### src/rtl/mem_arbiter_if.sv
// Request/response bus shared by the fetch port, data port and unified memory port.
// master drives requests and consumes responses; slave accepts requests and returns responses.
interface mem_arbiter_if #(
    parameter int unsigned XLEN = 32
);
    localparam int unsigned MASKW = XLEN / 8;

    logic             req_valid;
    logic             req_ready;
    logic [XLEN-1:0]  req_addr;
    logic             req_wen;
    logic [MASKW-1:0] req_wmask;
    logic [XLEN-1:0]  req_wdata;
    logic             resp_valid;
    logic [XLEN-1:0]  resp_data;

    modport master (
        output req_valid, req_addr, req_wen, req_wmask, req_wdata,
        input  req_ready, resp_valid, resp_data
    );

    modport slave (
        input  req_valid, req_addr, req_wen, req_wmask, req_wdata,
        output req_ready, resp_valid, resp_data
    );
endinterface

### src/rtl/mem_arbiter.sv
// Single-outstanding arbiter sharing one memory port between instruction fetch and data access.
// Define MEM_ARB_RR_EN for round-robin on conflicts; otherwise the data port always wins.
module mem_arbiter #(
    parameter int unsigned XLEN = 32
) (
    input  logic          clk,
    input  logic          reset,
    mem_arbiter_if.slave  imem,
    mem_arbiter_if.slave  dmem,
    mem_arbiter_if.master mem,
    output logic          protocol_err
);
    localparam int unsigned MASKW = XLEN / 8;

    typedef enum logic [1:0] {StIdle, StIssue, StWait} state_e;
    typedef enum logic {OwnImem, OwnDmem} owner_e;

    state_e           state_q, state_d;
    owner_e           owner_q;
    logic [XLEN-1:0]  addr_q;
    logic             wen_q;
    logic [MASKW-1:0] wmask_q;
    logic [XLEN-1:0]  wdata_q;
    logic             imem_resp_valid_q, dmem_resp_valid_q;
    logic [XLEN-1:0]  imem_resp_data_q, dmem_resp_data_q;
    logic             protocol_err_q;

    logic grant_imem, grant_dmem;
    logic dmem_wins_conflict;
    logic resp_accept;

`ifdef MEM_ARB_RR_EN
    owner_e last_grant_q;
    assign dmem_wins_conflict = (last_grant_q == OwnImem);
`else
    assign dmem_wins_conflict = 1'b1;
`endif

    // Fetches never carry write payload.
    logic unused_imem_payload;
    assign unused_imem_payload = ^{imem.req_wen, imem.req_wmask, imem.req_wdata};

    assign resp_accept = (state_q == StWait) && mem.resp_valid;

    always_comb begin
        state_d    = state_q;
        grant_imem = 1'b0;
        grant_dmem = 1'b0;
        unique case (state_q)
            StIdle: begin
                if (dmem.req_valid && (!imem.req_valid || dmem_wins_conflict)) begin
                    grant_dmem = 1'b1;
                end else if (imem.req_valid) begin
                    grant_imem = 1'b1;
                end
                if (grant_imem || grant_dmem) begin
                    state_d = StIssue;
                end
            end
            StIssue: begin
                if (mem.req_ready) begin
                    state_d = StWait;
                end
            end
            StWait: begin
                if (mem.resp_valid) begin
                    state_d = StIdle;
                end
            end
            default: state_d = StIdle;
        endcase
    end

    always_ff @(posedge clk) begin
        if (reset) begin
            state_q           <= StIdle;
            owner_q           <= OwnDmem;
            addr_q            <= '0;
            wen_q             <= 1'b0;
            wmask_q           <= '0;
            wdata_q           <= '0;
            imem_resp_valid_q <= 1'b0;
            dmem_resp_valid_q <= 1'b0;
            imem_resp_data_q  <= '0;
            dmem_resp_data_q  <= '0;
            protocol_err_q    <= 1'b0;
`ifdef MEM_ARB_RR_EN
            last_grant_q      <= OwnImem;
`endif
        end else begin
            state_q           <= state_d;
            imem_resp_valid_q <= 1'b0;
            dmem_resp_valid_q <= 1'b0;

            if (grant_dmem) begin
                addr_q  <= dmem.req_addr;
                wen_q   <= dmem.req_wen;
                wmask_q <= dmem.req_wmask;
                wdata_q <= dmem.req_wdata;
                owner_q <= OwnDmem;
            end else if (grant_imem) begin
                addr_q  <= imem.req_addr;
                wen_q   <= 1'b0;
                wmask_q <= '0;
                wdata_q <= '0;
                owner_q <= OwnImem;
            end

`ifdef MEM_ARB_RR_EN
            if (grant_dmem) begin
                last_grant_q <= OwnDmem;
            end else if (grant_imem) begin
                last_grant_q <= OwnImem;
            end
`endif

            if (resp_accept) begin
                if (owner_q == OwnDmem) begin
                    dmem_resp_valid_q <= 1'b1;
                    dmem_resp_data_q  <= mem.resp_data;
                end else begin
                    imem_resp_valid_q <= 1'b1;
                    imem_resp_data_q  <= mem.resp_data;
                end
            end

            // A response with nothing outstanding is dropped but remembered until reset.
            if (mem.resp_valid && (state_q != StWait)) begin
                protocol_err_q <= 1'b1;
            end
        end
    end

    assign imem.req_ready  = grant_imem;
    assign dmem.req_ready  = grant_dmem;
    assign imem.resp_valid = imem_resp_valid_q;
    assign imem.resp_data  = imem_resp_data_q;
    assign dmem.resp_valid = dmem_resp_valid_q;
    assign dmem.resp_data  = dmem_resp_data_q;

    assign mem.req_valid = (state_q == StIssue);
    assign mem.req_addr  = addr_q;
    assign mem.req_wen   = wen_q;
    assign mem.req_wmask = wmask_q;
    assign mem.req_wdata = wdata_q;

    assign protocol_err = protocol_err_q;
endmodule

### src/flat_wrapper.sv
// flat-port wrapper written by rule: the top's interface ports become plain ports
module mem_arbiter_flat 
#(
    parameter int unsigned XLEN = 32
)
  (clk, reset, protocol_err, imem_req_valid, imem_req_addr, imem_req_wen, imem_req_wmask, imem_req_wdata, imem_req_ready, imem_resp_valid, imem_resp_data, dmem_req_valid, dmem_req_addr, dmem_req_wen, dmem_req_wmask, dmem_req_wdata, dmem_req_ready, dmem_resp_valid, dmem_resp_data, mem_req_valid, mem_req_addr, mem_req_wen, mem_req_wmask, mem_req_wdata, mem_req_ready, mem_resp_valid, mem_resp_data);
  mem_arbiter_if #(.XLEN(XLEN)) imem_i ();
  mem_arbiter_if #(.XLEN(XLEN)) dmem_i ();
  mem_arbiter_if #(.XLEN(XLEN)) mem_i ();
  input  logic clk;
  input  logic reset;
  output logic protocol_err;
  input wire logic [$bits(imem_i.req_valid)-1:0] imem_req_valid;
  input wire logic [$bits(imem_i.req_addr)-1:0] imem_req_addr;
  input wire logic [$bits(imem_i.req_wen)-1:0] imem_req_wen;
  input wire logic [$bits(imem_i.req_wmask)-1:0] imem_req_wmask;
  input wire logic [$bits(imem_i.req_wdata)-1:0] imem_req_wdata;
  output wire logic [$bits(imem_i.req_ready)-1:0] imem_req_ready;
  output wire logic [$bits(imem_i.resp_valid)-1:0] imem_resp_valid;
  output wire logic [$bits(imem_i.resp_data)-1:0] imem_resp_data;
  input wire logic [$bits(dmem_i.req_valid)-1:0] dmem_req_valid;
  input wire logic [$bits(dmem_i.req_addr)-1:0] dmem_req_addr;
  input wire logic [$bits(dmem_i.req_wen)-1:0] dmem_req_wen;
  input wire logic [$bits(dmem_i.req_wmask)-1:0] dmem_req_wmask;
  input wire logic [$bits(dmem_i.req_wdata)-1:0] dmem_req_wdata;
  output wire logic [$bits(dmem_i.req_ready)-1:0] dmem_req_ready;
  output wire logic [$bits(dmem_i.resp_valid)-1:0] dmem_resp_valid;
  output wire logic [$bits(dmem_i.resp_data)-1:0] dmem_resp_data;
  output wire logic [$bits(mem_i.req_valid)-1:0] mem_req_valid;
  output wire logic [$bits(mem_i.req_addr)-1:0] mem_req_addr;
  output wire logic [$bits(mem_i.req_wen)-1:0] mem_req_wen;
  output wire logic [$bits(mem_i.req_wmask)-1:0] mem_req_wmask;
  output wire logic [$bits(mem_i.req_wdata)-1:0] mem_req_wdata;
  input wire logic [$bits(mem_i.req_ready)-1:0] mem_req_ready;
  input wire logic [$bits(mem_i.resp_valid)-1:0] mem_resp_valid;
  input wire logic [$bits(mem_i.resp_data)-1:0] mem_resp_data;
  assign imem_i.req_valid = imem_req_valid;
  assign imem_i.req_addr = imem_req_addr;
  assign imem_i.req_wen = imem_req_wen;
  assign imem_i.req_wmask = imem_req_wmask;
  assign imem_i.req_wdata = imem_req_wdata;
  assign imem_req_ready = imem_i.req_ready;
  assign imem_resp_valid = imem_i.resp_valid;
  assign imem_resp_data = imem_i.resp_data;
  assign dmem_i.req_valid = dmem_req_valid;
  assign dmem_i.req_addr = dmem_req_addr;
  assign dmem_i.req_wen = dmem_req_wen;
  assign dmem_i.req_wmask = dmem_req_wmask;
  assign dmem_i.req_wdata = dmem_req_wdata;
  assign dmem_req_ready = dmem_i.req_ready;
  assign dmem_resp_valid = dmem_i.resp_valid;
  assign dmem_resp_data = dmem_i.resp_data;
  assign mem_req_valid = mem_i.req_valid;
  assign mem_req_addr = mem_i.req_addr;
  assign mem_req_wen = mem_i.req_wen;
  assign mem_req_wmask = mem_i.req_wmask;
  assign mem_req_wdata = mem_i.req_wdata;
  assign mem_i.req_ready = mem_req_ready;
  assign mem_i.resp_valid = mem_resp_valid;
  assign mem_i.resp_data = mem_resp_data;
  mem_arbiter #(.XLEN(XLEN)) u_core (.clk(clk), .reset(reset), .imem(imem_i), .dmem(dmem_i), .mem(mem_i), .protocol_err(protocol_err));
endmodule
### config.mk
export PLATFORM = ihp-sg13g2
export DESIGN_NAME = mem_arbiter_flat
export DESIGN_NICKNAME = d
export VERILOG_FILES = /design/src/rtl/mem_arbiter_if.sv /design/src/rtl/mem_arbiter.sv /design/src/flat_wrapper.sv
export SDC_FILE = /design/constraint.sdc
export NUM_CORES = 1
export LEC_CHECK = 0
export ABC_AREA = 1
export CORE_ASPECT_RATIO = 1.5
export CORE_MARGIN = 24
export CORE_UTILIZATION = 50
export CTS_CLUSTER_SIZE = 7
export DETAILED_ROUTE_END_ITERATION = 16
export DONT_BUFFER_PORTS = 1
export PLACE_DENSITY_LB_ADDON = 0.08
export SLEW_MARGIN = 5
export SYNTH_ARGS = -nofsm -noshare
export SYNTH_HDL_FRONTEND = slang
export SYNTH_SLANG_ARGS = --single-unit
### constraint.sdc
create_clock -name clk -period 1.1 [get_ports clk]
set_clock_uncertainty 0.1 [all_clocks]
set_input_delay 0.11 -clock clk [delete_from_list [all_inputs] [get_ports clk]]
set_output_delay 0.11 -clock clk [all_outputs]
set_load 0.02 [all_outputs]
==> results of run 1 <==
-- sequential cells by signal, indices dropped and copies added, names as in the netlist --
| name | flops |
|---|---|
| u_core.dmem.resp_data | 32 |
| u_core.dmem.resp_valid | 1 |
| u_core.imem.resp_data | 32 |
| u_core.imem.resp_valid | 1 |
| u_core.mem.req_addr | 32 |
| u_core.mem.req_wdata | 32 |
| u_core.mem.req_wen | 1 |
| u_core.mem.req_wmask | 4 |
| u_core.owner_q | 1 |
| u_core.protocol_err | 1 |
| u_core.state_q | 2 |
-- Yosys cell counts --
cell	number	area (sq um)
a21oi_1	71	644
a21oi_2	60	871
a22oi_1	37	401
buf_1	9	65.3
buf_16	11	499
buf_2	8	72.6
buf_4	13	189
buf_8	12	283
dfrbpq_1	139	6810
inv_1	71	386
inv_2	2	14.5
inv_4	1	10.9
inv_8	1	18.1
nand2_2	1	10.9
nand3_1	4	36.3
nand3b_1	1	12.7
nor2_1	42	305
nor2_2	2	21.8
nor2b_1	4	36.3
nor2b_2	28	356
nor3_1	2	18.1
o21ai_1	99	898
tiehi	1	7.26
-- metal layers --
| metal | vias to the layer above | share of wire, % | track usage [%] |
|---|---|---|---|
| Metal5 | - | 0 | 0 |
| Metal3 | 179 | 41 | 14.9 |
| Metal2 | 2791 | 56 | 25.8 |
| Metal1 | 2975 | - | - |
| Metal4 | 2 | 3.4 | 0.405 |
-- power by group through the flow --
stage | registers, mW | clock network (mW) | logic [mW]
finish | 7.65 | 6.21 | 2.40
global route | 7.68 | 6.55 | 2.53
CTS | 7.65 | 6.23 | 1.60
detailed placement | 7.71 | 0 | 1.14
global placement | 7.70 | 0 | 1.11
floorplan | 7.59 | 0 | 0.978
-- worst min-delay path by stage --
stage                            startpoint                              endpoint  slack [ns]  cells past startpoint
after global routing         dmem_req_valid  u_core.mem.req_wdata[2]$_SDFFE_PP0P_       -0.02                      4
after CTS                 imem_req_addr[23]  u_core.mem.req_addr[23]$_SDFFE_PP0P_       -0.20                      2
final                        dmem_req_valid  u_core.mem.req_wdata[2]$_SDFFE_PP0P_        0.03                      4
after floorplan              mem_resp_valid      u_core.protocol_err$_SDFFE_PP0P_        0.12                      2
after global placement                reset  u_core.mem.req_wdata[0]$_SDFFE_PP0P_        0.09                      1
after detailed placement              reset  u_core.mem.req_wmask[0]$_SDFFE_PP0P_        0.09                      1
-- area by class of cell --
type / count / area share (%)
Timing Repair Buffer: 304 / 30.0
Clock inverter: 11 / 0.310
Multi-Input combinational cell: 351 / 19.1
Sequential cell: 139 / 35.3
Clock buffer: 49 / 7.79
Inverter: 75 / 2.38
Tie cell: 139 / 5.22
-- through the flow --
stage,TNS [ns],total power [mW],utilization [%],cell area (sq um)
detailed placement,-0.444,8.85,56.6,13200
global placement,-0.0505,8.81,56.6,13200
CTS,-2.00,15.5,74.1,17300
finish,-3.65,16.3,82.6,19300
global route,-13.60,16.8,82.6,19300
floorplan,0,8.56,-,13000
-- cell families after synthesis --
family          Yosys count  synth area share (%)
compound gates          267                  23.5
flops                   139                  56.9
buf+inv                 128                  12.9
simple gates             84                  6.66
other cells               1                0.0606
-- tightest hold or removal path: cells and delay by family --
kind                   cells  cell delay, ns
and+or+nand+nor            1            0.04
AOI/OAI and AO/OA          2            0.18
buffers and inverters      1            0.14
-- repair_timing --
| action | 4_1_cts | 5_1_grt |
|---|---|---|
| resized for setup | 36 | 159 |
| hold buffers | 138 | 5 |
| endpoints found under the setup margin | 36 | 131 |
| setup buffers | 12 | 32 |
| pin swaps | 3 | 47 |
| hold endpoints to repair | 139 | 4 |
==> impl_metrics.json, run 1 <==
{
  "status": "finished with violations",
  "violations": "fanout limit, setup timing",
  "yosysWarnings": 1,
  "ys_seq_area_share_pct": 56.9,
  "antenna_found_initial": 0,
  "clk_latency_ns": 0.37,
  "slew_violations": 0,
  "hold_class": "input pin to flip-flop",
  "crit_end": "u_core.mem.req_wdata[3]$_SDFFE_PP0P_",
  "worst_ep_required_time_ns": 1.26,
  "max_slew_margin_pct": 92.3,
  "finalSetupViolCount": 91,
  "worst-path-stages": 9,
  "grt_max_degree": 44,
  "net-switching-power_mw": 3.17,
  "grt_usage_pct": 9.92,
  "reg2reg_to": "u_core.mem.req_wdata[3]$_SDFFE_PP0P_",
  "multi_input_area_sq_um": 3680,
  "vias": 5947,
  "pin_count": 315,
  "final_common_cell": "dlygate4sd3_1",
  "start_util_pct": 51.2,
  "register_area_sq_um": 6810,
  "cp_top_family": "buffers and inverters",
  "hold_violations": 0,
  "combPwrFrac_pct": 14.7,
  "dr_wl_metal4_um": 1160,
  "n_tap_cell": 0,
  "ys_types": 23,
  "swShare_pct": 19.5,
  "drv_fanout": 1,
  "path_clk_slew_ns": 0.03,
  "r2r_start": "u_core.state_q[1]$_SDFFE_PP0P_",
  "clock-sinks": 139,
  "worst-path-buf-inv": 5,
  "cp_max_fo": 6,
  "num_antenna_cells": 0,
  "grt_first_pass_wirelength_um": 45100,
  "dpl_worst_slack_ns": -0.0502,
  "cts_tree": "built",
  "clockRootBuffer": "buf_8",
  "cts-buffers-inserted": 49,
  "area_growth_pct": 61.4,
  "syn_inst": 619,
  "max-vdd-ir-drop_mv": 24.7,
  "crit_path_top_delay_cell": "dfrbpq_2",
  "cp.arrival_ns": 1.35,
  "drc": 0,
  "critical_path_class": "flip-flop to flip-flop",
  "drive_gt1_share_pct": 25.7,
  "drt_iter0_drc": 402,
  "cp_cell_sequence": "nor2_2 > buf_2 > o21ai_1 > buf_8 > buf_8 > buf_16 > buf_16 > a22oi_1 > nor2_1",
  "p_int_mw": 13.1,
  "critPathLaunchType": "flip-flop",
  "power_leakage_nw": 503,
  "n_fill_cell": 719,
  "clockBufferDepth": 3,
  "place_inst": 817,
  "die_w_um": 174,
  "fp.dieArea_sq_um": 41400,
  "synth.avg_cell_area_sq_um": 19.3,
  "grt_pass1_vias": 5749,
  "seqPwrFrac_pct": 47.1,
  "stdcell_count": 1068,
  "htree_levels": 5,
  "mostFrequentLayoutCells": "143 x dlygate4sd3_1, 139 x tiehi, 137 x dfrbpq_1",
  "rsz0062_at_grt": "yes",
  "setup_ws_ns": -0.0976,
  "rows": 49,
  "dpl.hpwl_um": 22600,
  "fin_crit_ns": 1.20,
  "drt-total-wl_um": 34000,
  "ys_ff_latch": 139,
  "numPortBuffers": 0,
  "first_pass_iters": 4,
  "p_per_area_nw_per_um2": 842,
  "synth_area_sq_um": 12000,
  "r2r_slack_ns": -0.1,
  "grt-ovfl-total": 0,
  "fin_crit_sh_pct": 109,
  "die_y_um": 237,
  "cp-end-kind": "flip-flop",
  "slowest_delay_ns": 0.19,
  "wl_metal2_um": 19000,
  "clock_power_share_pct": 38.2,
  "worstMarginPinSlew_ns": 0.194,
  "viasPerCell": 5.57,
  "startpoint": "u_core.state_q[1]$_SDFFE_PP0P_",
  "cap_violations": 0,
  "max_freq_mhz": 835,
  "gp_congestion": 0.607,
  "core_area_sq_um": 23400,
  "reg2reg_depth": 9,
  "wl_metal3_um": 13900,
  "ant_nets": 0,
  "wire_per_inst_um": 31.8,
  "nets": 1235,
  "holdWs_ns": 0.0262
}
No activity file was read; power rests on OpenSTA's default activity.
==> run 2: changes to the inputs <==
Settings changed: ABC_AREA 1 to 0.
==> run 2 against run 1 <==
The flow finishes with violations (hold timing, fanout limit, setup timing); combinational power is 55% lower; total power is 9.8% lower; critical path depth is 6 lower; sequential power is 2.7% lower; sequential share of layout area is 3.3 points higher; final area is 7.8% lower; die area is 2.2% higher; first-iteration DRC count is 7.7% lower; core utilization is 8.8 points lower; wire length is 5.5% lower; count of clock-buffer cells in the layout stayed put.
==> impl_metrics.json, run 2 <==
{
  "htree_levels": 5,
  "clk_latency_ns": 0.36,
  "clockRootBuffer": "buf_8",
  "syn_inst": 627,
  "antenna_found_initial": 0,
  "netlist.area_leader.share_pct": 55.3,
  "clockBufferDepth": 3,
  "critical_path_class": "flip-flop to output pin",
  "fp.dieArea_sq_um": 42300,
  "synthSimpleGateAreaFrac_pct": 15.6,
  "hold_class": "input pin to flip-flop",
  "cp-end-kind": "output pin",
  "synth_xor_xnor_area_share_pct": 0,
  "worstMarginPinSlew_ns": 0.229,
  "drv_fanout": 2,
  "die_w_um": 176,
  "holdWs_ns": -0.224,
  "slew_violations": 0,
  "power_leakage_nw": 581,
  "max_slew_margin_pct": 90.9,
  "rsz0062_at_grt": "yes",
  "cp.arrival_ns": 0.91,
  "critPathLaunchType": "flip-flop",
  "drt-total-wl_um": 32100,
  "grt_max_degree": 172,
  "hold_violations": 81,
  "nets": 1162,
  "core_area_sq_um": 24100,
  "dpl_worst_slack_ns": -0.0122,
  "final_common_cell": "dlygate4sd3_1",
  "cp_max_fo": 4,
  "ys.flop_type": "dfrbpq_1",
  "area_growth_pct": 44.6,
  "synth_most_common_cell": "dfrbpq_1",
  "path_clk_slew_ns": 0.03,
  "clock-sinks": 139,
  "fin_crit_ns": 1.12,
  "synth.avg_cell_area_sq_um": 19.6,
  "mostFrequentLayoutCells": "161 x dlygate4sd3_1, 139 x tiehi, 106 x dfrbpq_1",
  "wire_per_inst_um": 32.3,
  "synthMuxAreaShare_pct": 14.1,
  "grt_pass1_vias": 5817,
  "grt_usage_pct": 9.93,
  "synth_top_area_cell": "dfrbpq_1",
  "numPortBuffers": 0,
  "drc": 0,
  "synth_commonest_cells": "139 x dfrbpq_1, 99 x nor2b_1, 96 x mux2_1",
  "ys_types": 20,
  "worst_ep_required_time_ns": 0.89,
  "setup_ws_ns": -0.0232,
  "synth_comb_area_leader": "simple AND/OR/NAND/NOR gates",
  "p_per_area_nw_per_um2": 824,
  "vias": 5646,
  "fin_crit_sh_pct": 102,
  "final_util_pct": 73.8,
  "ys_seq_area_share_pct": 55.3,
  "num_antenna_cells": 0,
  "final_area_sq_um": 17800,
  "start_util_pct": 51.0,
  "dpl.hpwl_um": 21900,
  "place_area_sq_um": 13100,
  "viasPerCell": 5.67,
  "grt_first_pass_wirelength_um": 46400,
  "synth_compound_gate_area_share_pct": 8.21,
  "pin_count": 315,
  "status": "finished with violations",
  "gp_congestion": 0.612,
  "cts_tree": "built",
  "max_freq_mhz": 890,
  "cts-buffers-inserted": 49,
  "finalSetupViolCount": 2,
  "power_mw": 14.7,
  "drive_gt1_share_pct": 13.4,
  "synth_area_leaders": "dfrbpq_1 55%, mux2_1 14%, nor2b_1 7.3%",
  "violations": "hold timing, fanout limit, setup timing",
  "cap_violations": 0,
  "ys_ff_latch": 139,
  "die_y_um": 240,
  "n_tap_cell": 0,
  "ant_nets": 0,
  "first_pass_iters": 4,
  "stdcell_count": 995,
  "synth_area_sq_um": 12300,
  "grt-ovfl-total": 0,
  "fin_tns_setup_ns": -0.0311,
  "rows": 50,
  "max-vdd-ir-drop_mv": 13.3,
  "drt_iter0_drc": 371,
  "place_inst": 763,
  "yosysWarnings": 1
}
-- run 2: changes by cell type after synthesis, sizes merged, moves of 34 or more --
| cell | delta |
|---|---|
| a22oi | -35 |
| nor3 | +63 |
| mux2 | +96 |
| nor2b | +68 |
| o21ai | -60 |
| inv | -70 |
| nor2 | -39 |
| a21oi | -61 |
| nand3 | +34 |
-- run 2: cell type report --
cell class,instances,area [sq um]
clock buffer,49,1500
fill,922,6330
tie,139,1010
multi-input combinational,419,4760
sequential,139,6870
timing repair buffer,233,3570
clock inverter,11,59.9
inverter,5,27.2
-- run 2: path summary, 6_finish.rpt --
check,start,endpoint,slack [ns],cells after the start
worst min-delay path,reset,u_core.dmem.resp_valid$_SDFF_PP0_,-0.22,1
worst max register to register,u_core.dmem.resp_data[19]$_SDFFE_PP0P_,u_core.dmem.resp_data[19]$_SDFFE_PP0P_,-0.01,3
worst min register to register,u_core.owner_q$_SDFFE_PP1P_,u_core.owner_q$_SDFFE_PP1P_,0.21,2
worst max-delay path,u_core.state_q[0]$_SDFFE_PP0P_,imem_req_ready,-0.02,3
-- run 2: power by group --
group	internal (mW)	switching, mW
sequential	7.16	0.280
combinational	0.593	0.479
clock	4.33	1.83
total	12.1	2.59
-- run 2: cells by family (layout without fill, tap and decap cells) --
logic type / Yosys count / in the layout
AO/OA/AOI/OAI: 111 / 111
buffers and inverters: 68 / 298
flip-flops: 139 / 139
multiplexers: 96 / 96
other: 1 / 139
AND/OR/NAND/NOR: 212 / 212
-- run 2: timing repair --
action                     in CTS  in global routing
hold endpoints to repair      139                 81
gates cloned                    0                  0
pin swaps                       4                  7
hold buffers                  161                  1
gates resized for setup        14                 67
setup buffers                   6                  5
setup endpoints to repair      12                112
-- run 2: routing by layer --
layer | vias to the layer above | wire length (um) | track usage, % | share of wire (%)
Metal4 | 0 | 899 | 0.317 | 2.8
Metal1 | 2881 | - | - | -
Metal3 | 117 | 13700 | 15.0 | 43
Metal2 | 2648 | 17500 | 25.5 | 55
Metal5 | - | 0 | 0 | 0
-- run 2: worst max-delay path: stages (launching register included) --
cell      delay, ns
dfrbpq_2       0.19
or2_1          0.13
nor3_2         0.09
buf_2          0.13
